--- config.mk ---
export PLATFORM = ihp-sg13g2
export DESIGN_NAME = abc_stim_seq
export DESIGN_NICKNAME = d
export VERILOG_FILES = /design/src/rtl/abc_stim_pkg.sv /design/src/rtl/abc_stim_seq_hold_counter.sv /design/src/rtl/abc_stim_seq.sv
export SDC_FILE = /design/constraint.sdc
export NUM_CORES = 1
export LEC_CHECK = 0
export BUFFER_PORTS_ARGS = -buffer_cell sg13g2_buf_2
export CORE_AREA = 18 18 81 84
export DETAILED_ROUTE_END_ITERATION = 12
export DIE_AREA = 0 0 99 102
export HOLD_SLACK_MARGIN = 0.06
export SLEW_MARGIN = 20
export SYNTH_ARGS = -nofsm -noshare
export SYNTH_HDL_FRONTEND = slang
export SYNTH_SLANG_ARGS = --single-unit
--- constraint.sdc ---
create_clock -name clk -period 0.89 [get_ports clk]
set_input_delay 0.1335 -clock clk [delete_from_list [all_inputs] [get_ports clk]]
set_output_delay 0.1335 -clock clk [all_outputs]
set_load 0.02 [all_outputs]
--- src/rtl/abc_stim_pkg.sv ---
// Shared types and constants for the a/b/c stimulus sequencer.
package abc_stim_pkg;
    typedef enum logic [1:0] {IDLE, DRIVE, DONE} state_t;
    localparam int NUM_PATTERNS = 8;
    localparam int IDX_W        = $clog2(NUM_PATTERNS);
endpackage

--- src/rtl/abc_stim_seq_hold_counter.sv ---
// Per-pattern hold counter: counts 0..HOLD_CYCLES-1 while enabled, flags the last cycle.
module hold_counter
    import abc_stim_pkg::*;
#(
    parameter int HOLD_CYCLES = 10
) (
    input  logic clk,
    input  logic rst,
    input  logic clear,
    input  logic enable,
    output logic last
);
    localparam int            CW       = (HOLD_CYCLES > 1) ? $clog2(HOLD_CYCLES) : 1;
    localparam logic [CW-1:0] LAST_CNT = CW'(HOLD_CYCLES - 1);

    logic [CW-1:0] r_count;

    always_ff @(posedge clk or posedge rst) begin
        if (rst) begin
            r_count <= '0;
        end else if (clear) begin
            r_count <= '0;
        end else if (enable) begin
            if (r_count == LAST_CNT) r_count <= '0;
            else                     r_count <= r_count + 1'b1;
        end
    end

    assign last = (r_count == LAST_CNT);
endmodule

--- src/rtl/abc_stim_seq.sv ---
// Steps {a,b,c} through 000..111, holding each pattern HOLD_CYCLES cycles,
// with a settle strobe on the last hold cycle for a downstream capture stage.
//
// state | meaning
// IDLE  | waiting for start, idx 000, nothing driven live
// DRIVE | patterns live, hold counter running
// DONE  | pass complete, idx holds 111, done sticky until start/stop/rst
module abc_stim_seq
    import abc_stim_pkg::*;
#(
    parameter int HOLD_CYCLES = 10
) (
    input  logic       clk,
    input  logic       rst,
    input  logic       start,
    input  logic       stop,
    input  logic       loop_en,
    input  logic       pause,
    output logic       a,
    output logic       b,
    output logic       c,
    output logic [2:0] idx,
    output logic       valid,
    output logic       sample,
    output logic       busy,
    output logic       done
);
    localparam logic [IDX_W-1:0] LAST_IDX = IDX_W'(NUM_PATTERNS - 1);

    state_t           r_state;
    logic [IDX_W-1:0] r_idx;
    logic             r_active;
    logic             r_done;
    logic             w_last;
    logic             w_clear;
    logic             w_enable;

    // Counter sits at zero outside DRIVE so every pass starts from a fresh hold.
    assign w_clear  = (r_state != DRIVE) || stop;
    assign w_enable = (r_state == DRIVE) && !pause;

    hold_counter #(.HOLD_CYCLES(HOLD_CYCLES)) u_hold (
        .clk    (clk),
        .rst    (rst),
        .clear  (w_clear),
        .enable (w_enable),
        .last   (w_last)
    );

    always_ff @(posedge clk or posedge rst) begin
        if (rst) begin
            r_state  <= IDLE;
            r_idx    <= '0;
            r_active <= 1'b0;
            r_done   <= 1'b0;
        end else if (stop) begin
            r_state  <= IDLE;
            r_idx    <= '0;
            r_active <= 1'b0;
            r_done   <= 1'b0;
        end else begin
            case (r_state)
                IDLE, DONE: begin
                    if (start) begin
                        r_state  <= DRIVE;
                        r_idx    <= '0;
                        r_active <= 1'b1;
                        r_done   <= 1'b0;
                    end
                end
                DRIVE: begin
                    if (w_last && !pause) begin
                        if (r_idx != LAST_IDX) begin
                            r_idx <= r_idx + 1'b1;
                        end else if (loop_en) begin
                            r_idx <= '0;
                        end else begin
                            r_state  <= DONE;
                            r_active <= 1'b0;
                            r_done   <= 1'b1;
                        end
                    end
                end
                default: begin
                    r_state  <= IDLE;
                    r_idx    <= '0;
                    r_active <= 1'b0;
                    r_done   <= 1'b0;
                end
            endcase
        end
    end

    assign {a, b, c} = r_idx;
    assign idx       = r_idx;
    assign valid     = r_active;
    assign busy      = r_active;
    assign done      = r_done;
    assign sample    = (r_state == DRIVE) && w_last && !pause;
endmodule

== After elaboration in Yosys (flattened, before gate mapping) ==
Index checks and enable logic that the tools add are counted.

* Eq/ne operators: 10
* Add/subtract/negate cells: 2
* Mux-type cells: 27
* Reduce and logical (&&, ||, !) cells: 11

{| class="wikitable"
|+ Operators by type and width
! cell !! count
|-
| $mux 3 || 5
|-
| $mux 4 || 3
|-
| $ne 3x3->1 const B || 4
|-
| $mux 1 || 10
|-
| $mux 2 || 5
|-
| $pmux 3 s2 || 1
|-
| $add 4x1->4 const B || 1
|-
| $eq 4x4->1 const B || 1
|-
| $logic_and 1x1->1 || 4
|-
| $ne 4x3->1 const B || 1
|-
| $pmux 1 s2 || 2
|-
| $pmux 2 s2 || 1
|-
| $reduce_and 4->1 || 1
|-
| $add 3x1->3 const B || 1
|-
| $ne 3x2->1 const B || 1
|-
| $reduce_and 3->1 || 1
|-
| $eq 2x1->1 const B || 1
|-
| $eq 2x2->1 const B || 1
|-
| $logic_not 2->1 || 1
|-
| $ne 2x1->1 const B || 1
|-
| $reduce_bool 2->1 || 1
|-
| $reduce_or 2->1 || 1
|-
| $logic_not 1->1 || 1
|-
| $logic_or 1x1->1 || 1
|}

* Word-level logic and storage cells: 55
* Output and inout port bits: 10
* Flip-flop bits (word level): 11

== Longest topological paths before layout ==
Gate-level depths: netlist of run 1.

* Depth in word-level cells: 5
* Gate-level depth with buffers: 5
* Depth with buffers taken out: 4

== By module ==
Synthesis of run 1 repeated with hierarchy kept, for this count alone.

* Cells, all modules: 66
* Area, all modules: 977.8 µm²

{| class="wikitable"
|+ By module, submodules not included
! module !! sequential area each (µm²) !! instances !! area each (µm²) !! cells each
|-
| abc_stim_seq || 244.9 || 1 || 591.4 || 42
|-
| hold_counter || 196.0 || 1 || 386.5 || 24
|}

== Least setup slack after synthesis of run 1 ==
No wires, ideal clock.

* Path type: register to register
* From: register r_state[0]
* To: register r_idx[2], in the netlist idx[2]
* Path buffers: 1
* Required time: 0.772 ns
* Arrival: 0.747 ns
* Path slack: 0.026 ns
* Setup time: 0.118 ns
* Period minus slack after synthesis: 0.864 ns
* Stages on the path, launching flop included: 6
* Cell sequence: dfrbpq_1 > nand2b_1 > or2_1 > buf_2 > nor4_1 > a21o_1

* Cells in the longest elaborated chain, start to end: 4
* Elaborated cells between the ends (all ways): 10

{| class="wikitable"
|+ RTL lines
! element !! line !! RTL
|-
| from (decl) || abc_stim_seq.sv:30 || <nowiki>state_t r_state;</nowiki>
|-
| from (signal assigned) || abc_stim_seq.sv:52 || <nowiki>r_state <= IDLE;</nowiki>
|-
| from (signal assigned) || abc_stim_seq.sv:57 || <nowiki>r_state <= IDLE;</nowiki>
|-
| from (signal assigned) || abc_stim_seq.sv:65 || <nowiki>r_state <= DRIVE;</nowiki>
|-
| $eq 2x2->1 or $logic_not 2->1 (tied branches) || abc_stim_seq.sv:62 || <nowiki>case (r_state)</nowiki>
|-
| $reduce_or 2->1 || abc_stim_seq.sv:62 ||
|-
| $ne 3x3->1 (no source line) or $pmux 3 s2 (tied branches) || - ||
|-
| $reduce_and 3->1 (no source line) or $mux 3 (tied branches) || - ||
|-
| to (signal assigned) || abc_stim_seq.sv:74 || <nowiki>r_idx <= r_idx + 1'b1;</nowiki>
|-
| to (decl) || abc_stim_seq.sv:31 || <nowiki>logic [IDX_W-1:0] r_idx;</nowiki>
|}

Several ways; a longest one is shown, not always the timed one.
A chain may end at the register's enable or synchronous reset.

== Final worst setup path of run 1 ==
* From: register u_hold.r_count[3]
* To: register r_idx[1], in the netlist idx[1]

* Cells in the longest elaborated chain, start to end: 4

{| class="wikitable"
|+ RTL lines
! element !! line !! RTL
|-
| from (decl) || abc_stim_seq_hold_counter.sv:16 || <nowiki>logic [CW-1:0] r_count;</nowiki>
|-
| from (signal assigned) || abc_stim_seq_hold_counter.sv:25 || <nowiki>else r_count <= r_count + 1'b1;</nowiki>
|-
| $eq 4x4->1 || abc_stim_seq_hold_counter.sv:29 || <nowiki>assign last = (r_count == LAST_CNT);</nowiki>
|-
| $logic_and 1x1->1 || abc_stim_seq.sv:72 || <nowiki>if (w_last && !pause) begin</nowiki>
|-
| $ne 3x2->1 (no source line) || - ||
|-
| $reduce_and 3->1 (no source line) || - ||
|}

No other way between the ends.

==> results of run 1 <==
routing by layer:
metal,up-vias,GRT usage (%)
Metal5,-,0
Metal4,0,0
Metal3,10,3.828
Metal2,241,8.322
Metal1,284,-
kinds of logic after synthesis:
group	count (synthesis)	synth area share, %
AO/OA/AOI/OAI	13	14.44
XOR/XNOR	1	1.463
buffers and inverters	10	6.947
flip-flops	9	44.42
AND/OR/NAND/NOR	33	32.72
per-stage QoR:
stage / hold WS (ps) / setup TNS (ps) / util, % / power [mW]
2_1_floorplan: 229.1 / 0 / - / 0.6148
3_3_place_gp: 306.4 / 0 / 28.82 / 0.6438
3_5_place_dp: 315.7 / 0 / 28.82 / 0.6446
4_1_cts: 142.9 / -39.35 / 30.27 / 0.8045
5_1_grt: 153.1 / -386.6 / 31.67 / 0.8392
6_report: 146.0 / -48.05 / 31.67 / 0.8071
worst register-to-register path, stage delays in order, from the launching register on:
cell and delay (ps):
dfrbpq_2 200, nor2b_2 140, buf_8 100, nand3_1 100, nor4_1 160, a21o_1 110
where the power goes:
group          switching (mW)  internal [mW]  total (mW)
clock                  0.0907         0.0704       0.161
combinational          0.0470         0.0402      0.0872
sequential            0.00489          0.554       0.559
cells in the final DEF (no fill, tap or decap), drive strengths merged:
master and count:
o21ai 3, and3 1, buf 31, nand3 3
or2 2, nor3 4, xnor2 1, nand4 2
dfrbpq 9, inv 5, a21o 7, nand2 3
nor4 4, a21oi 3, nand3b 3, and2 1
nor2 5, nor2b 2, nand2b 3
sequential cells by signal (all words and copies together), names as in the netlist:
name	cells
u_hold.r_count	4
idx	3
r_state	2
worst min-delay path by stage:
stage,start,end,cells after the start
after floorplan,start,r_state[0],2
after global placement,u_hold.r_count[3],u_hold.r_count[3],2
after detailed placement,u_hold.r_count[3],u_hold.r_count[3],2
after CTS,start,r_state[0],3
after global routing,start,r_state[0],3
final,start,r_state[0],3
final cells by class:
cell class	count	area share, %
Multi-Input combinational cell	47	39.71
Sequential cell	9	35.00
Timing Repair Buffer	28	21.00
Clock buffer	3	2.143
Inverter	4	1.714
Clock inverter	1	0.4286
what timing repair did:
action                     4_1_cts  5_1_grt
resized for setup                1        8
setup buffers                    2        1
pin swaps                        2        5
setup endpoints to repair        2        8
==> metrics.csv, run 1 <==
metric,value,unit
initial antenna violation count,0,
crit path kind,flop to flop,
core area,4010,sq um
ant diodes,0,
leading cell types by count after synthesis,"9 x dfrbpq_1, 7 x a21o_1, 5 x nor2_1",
Syn Nets,72,
Die ar.,10100,sq um
die width,99,um
final count of negative-setup-slack endpoints,4,
HPWL after DPL,1600,um
clock slew at reported path FFs,60,ps
worst-margin pin slew,165.6,ps
Pins Over Slew Limit,0,
FMAX,1.094,GHz
post-DR wirelength/cell,22.58,um
Worst EP arrival,960,ps
FF-to-FF Start,u_hold.r_count[3],
clock sinks,9,
Post-Syn Instances,66,
Levels on crit path,5,
antenna-violating nets left,0,
max cap viols,0,
CP Launch Type,flop,
DRC Markers,0,
Ports,16,
Metal2 Routed Length,1235,um
H-Tree Level Count,1,
Die Y,102,um
Period minus WS final,914.2,ps
post-synthesis register bit count,9,
crit share post-route,102.7,%
largest net degree at the start of global routing,7,
Ys Warns,1,
"Top FF cell, synth",dfrbpq_1,
first-pass GRT wire length,3160,um
failing checks,negative setup slack,
pre-CTS setup slack,14.30,ps
Port Buffers,15,
gr usage total,2.920,%
DRT Wirelength,2077,um
most common cell in the synthesized netlist,dfrbpq_1,
Buf/Inv on CP,1,
Worst Slack Setup Final,-24.17,ps
critical path capture point,idx[1],
via/cell ratio,5.815,
critical-path cell list,nor2b_2 > buf_8 > nand3_1 > nor4_1 > a21o_1,
CP max-delay cell,dfrbpq_2,
fill count,275,
worst rel slew slack,93.39,%
Final Cell Area,1270,sq um
Max clock buf depth,2,
sequential fraction of the synthesis area,44.42,%
register area,444.5,sq um
Reg2Reg Capture Point,idx[1],
CTS Hold Buffers Added,0,
Top Metal Used,Metal4,
FF-to-FF path depth,5,
CTS tree,built,
"Cell Area, Placed",1156,sq um
"Largest stage delay, worst path",200,ps
CP max FO,6,
initial DRC count,48,
share of cells above drive strength 1,33.70,%
Non-Filler Instances,92,
crit path capture type,flop,
gpl congestion,0.4873,
hold crit path type,input pin to flop,
worst skew pair latency,160,ps
cell area after synthesis,992.5,sq um
flop2flop setup slack,-20,ps
CTS Root Cell,buf_2,
Initial Utilization,24.75,%
total iterations of the first detailed-routing run,4,
"top cells by area, synth","dfrbpq_1 44%, a21o_1 9.0%, nor4_1 4.4%",
Post-Syn Area per Cell,15.04,sq um
via count,535,
Max IR drop VDD,3.094,mV
Metal3 routed WL,784,um
max-fanout violation count,0,
number of CTS-inserted buffers,3,
vias in the first global route,527,
Final Hold Viols,0,
Worst Path Required,930,ps
Layout area overhead,27.97,%
Leak,175.7,nW
"CP delay by family, top",simple AND/OR/NAND/NOR gates,
Placed Instances,85,
status,"finished, violations left",
skew final,1.817,ps
Multi-input gate area,504.4,sq um
total grt overflow,0,
PwrDens,635.5,nW/um^2
n_taps,0,
Synth top area share,44.42,%
Routed Metal4 length,57,um
Yosys cell types,21,
unrepaired setup endpoints after global routing,yes,
"Net count, final",99,
row cnt,17,
cell accounting for the most synthesized area,dfrbpq_1,
Crit. Startpoint,u_hold.r_count[3],
No activity file was read; power rests on OpenSTA's default activity.
==> run 2, diff against run 1 <==
--- a/config.mk
+++ b/config.mk
@@ -10,6 +10,7 @@
 export DETAILED_ROUTE_END_ITERATION = 12
 export DIE_AREA = 0 0 99 102
 export HOLD_SLACK_MARGIN = 0.06
+export SETUP_SLACK_MARGIN = 0.05
 export SLEW_MARGIN = 20
 export SYNTH_ARGS = -nofsm -noshare
 export SYNTH_HDL_FRONTEND = slang
==> constraint.sdc (replaced) <==
create_clock -name clk -period 0.8 [get_ports clk]
set_input_delay 0.12 -clock clk [delete_from_list [all_inputs] [get_ports clk]]
set_output_delay 0.12 -clock clk [all_outputs]
set_load 0.02 [all_outputs]
==> metrics.csv, run 2 (synthesis results as in run 1) <==
metric,value,unit,change
status,"finished, violations left",,unchanged
failing checks,negative setup slack,,unchanged
Period minus WS final,900.6,ps,was 914.2 ps
"commonest non-fill, non-tap cells in the layout","24 x buf_2, 11 x buf_1, 7 x a21o_1, 5 x inv_1, 5 x dfrbpq_2",,"was 20 x buf_2, 9 x buf_1, 7 x a21o_1, 7 x dfrbpq_1"
Pins Over Slew Limit,0,,unchanged
worst rel slew slack,94.67,%,was 93.39%
ant diodes,0,,unchanged
Initial Utilization,24.75,%,unchanged
clock slew at reported path FFs,60,ps,about the same
worst-margin pin slew,133.7,ps,was 165.6 ps
share of cells above drive strength 1,48.00,%,was 33.70%
hold crit path type,input pin to flop,,unchanged
Worst Path Required,850,ps,was 930 ps
total grt overflow,0,,unchanged
Die ar.,10100,sq um,unchanged
largest net degree at the start of global routing,7,,unchanged
H-Tree Level Count,1,,unchanged
max cap viols,0,,unchanged
antenna-violating nets left,0,,unchanged
Leak,167.5,nW,was 175.7 nW
Worst Slack Setup Final,-100.6,ps,was -24.17 ps
Layout area overhead,41.68,%,was 27.97%
core area,4010,sq um,unchanged
CP max FO,5,,was 6
"Cell Area, Placed",1199,sq um,was 1156 sq um
Non-Filler Instances,100,,was 92
n_taps,0,,unchanged
Finished Core Util,35.07,%,was 31.67%
via count,562,,was 535
Die Y,102,um,unchanged
CP Launch Type,flop,,unchanged
max-fanout violation count,0,,unchanged
crit path capture type,flop,,unchanged
Final Hold Viols,0,,unchanged
number of CTS-inserted buffers,3,,unchanged
PwrDens,656.2,nW/um^2,was 635.5 nW/um^2
register bank with the most flops,u_hold.r_count,,unchanged
via/cell ratio,5.620,,was 5.815
gpl congestion,0.4898,,was 0.4873
crit path kind,flop to flop,,unchanged
Ports,16,,unchanged
skew final,2.488,ps,was 1.817 ps
initial DRC count,83,,was 48
initial antenna violation count,0,,unchanged
max reg flops,4,,unchanged
final count of negative-setup-slack endpoints,7,,was 4
die width,99,um,unchanged
post-DR wirelength/cell,21.77,um,was 22.58 um
Placed Instances,89,,was 85
Port Buffers,15,,unchanged
first-pass GRT wire length,3636,um,was 3160 um
Final Cell Area,1406,sq um,was 1270 sq um
gr usage total,3.296,%,was 2.920%
crit share post-route,112.6,%,was 102.7%
total iterations of the first detailed-routing run,4,,unchanged
CTS Root Cell,buf_2,,unchanged
HPWL after DPL,1645,um,was 1600 um
row cnt,17,,unchanged
unrepaired setup endpoints after global routing,yes,,unchanged
fill count,273,,was 275
Max IR drop VDD,4.488,mV,was 3.094 mV
DRC Markers,0,,unchanged
FMAX,1.110,GHz,was 1.094 GHz
Worst EP arrival,950,ps,was 960 ps
DRT Wirelength,2177,um,was 2077 um
"most common cell after layout, fill and taps aside",buf_2,,unchanged
"Net count, final",107,,was 99
clock sinks,9,,unchanged
CTS tree,built,,unchanged
worst skew pair latency,160,ps,about the same
vias in the first global route,602,,was 527
Max clock buf depth,2,,unchanged
==> run 2: path summary, 6_finish.rpt <==
path | slack [ps] | endpoint | cells past startpoint | start
max | -100 | r_state[1] | 5 | u_hold.r_count[0]
min | 130 | r_state[0] | 3 | start
min reg2reg | 430 | idx[2] | 2 | idx[2]
max in group asynchronous | 410 | idx[1] | 3 | rst
min in group asynchronous | 230 | idx[0] | 2 | rst
max reg2reg | -100 | r_state[1] | 5 | u_hold.r_count[0]
==> run 2: final cells by class <==
cell class / count / area (sq um) / share of cell area, %
Clock buffer: 3 / 27.22 / 1.935
Clock inverter: 1 / 5.443 / 0.3871
Inverter: 4 / 21.77 / 1.548
Multi-Input combinational cell: 47 / 546.1 / 38.84
Sequential cell: 9 / 450.0 / 32.00
Timing Repair Buffer: 36 / 355.6 / 25.29
==> run 2: per-layer routing <==
| metal | track usage (%) | wire, um | up-vias | share of wire [%] |
|---|---|---|---|---|
| Metal1 | - | - | 302 | - |
| Metal2 | 9.497 | 1306 | 243 | 60 |
| Metal3 | 4.236 | 814 | 17 | 37 |
| Metal4 | 0 | 57 | 0 | 2.6 |
| Metal5 | 0 | 0 | - | 0 |
==> run 2: worst max-delay path, stage by stage (launching register included) <==
cell      delay [ps]
dfrbpq_1         190
nor2b_2          120
buf_2            110
nand3_1          130
nor3_2           110
a21o_1           130
==> run 2: per-stage QoR <==
step / setup TNS [ps] / hold WS, ps / power, mW / worst slack [ps]
finish: -461.4 / 132.7 / 0.9228 / -100.6
global route: -938.3 / 135.9 / 0.9593 / -184.5
CTS: -429.7 / 120.5 / 0.9162 / -89.80
detailed placement: -194.5 / 300.2 / 0.7216 / -72.67
global placement: -111.3 / 307.2 / 0.7212 / -43.98
floorplan: -46.87 / 215.6 / 0.6864 / -15.43
==> run 2: what timing repair did <==
action | 4_1_cts | 5_1_grt
gates resized for setup | 12 | 10
pin swaps | 13 | 11
setup buffers | 9 | 1
hold buffers | 0 | 0
hold endpoints to repair | 0 | 0
endpoints found under the setup margin | 10 | 14
==> run 2: power by group <==
group	internal [mW]	total, mW	switching [mW]
combinational	0.0616	0.123	0.0610
clock	0.0783	0.179	0.100
sequential	0.617	0.621	0.00423
total	0.757	0.923	0.166
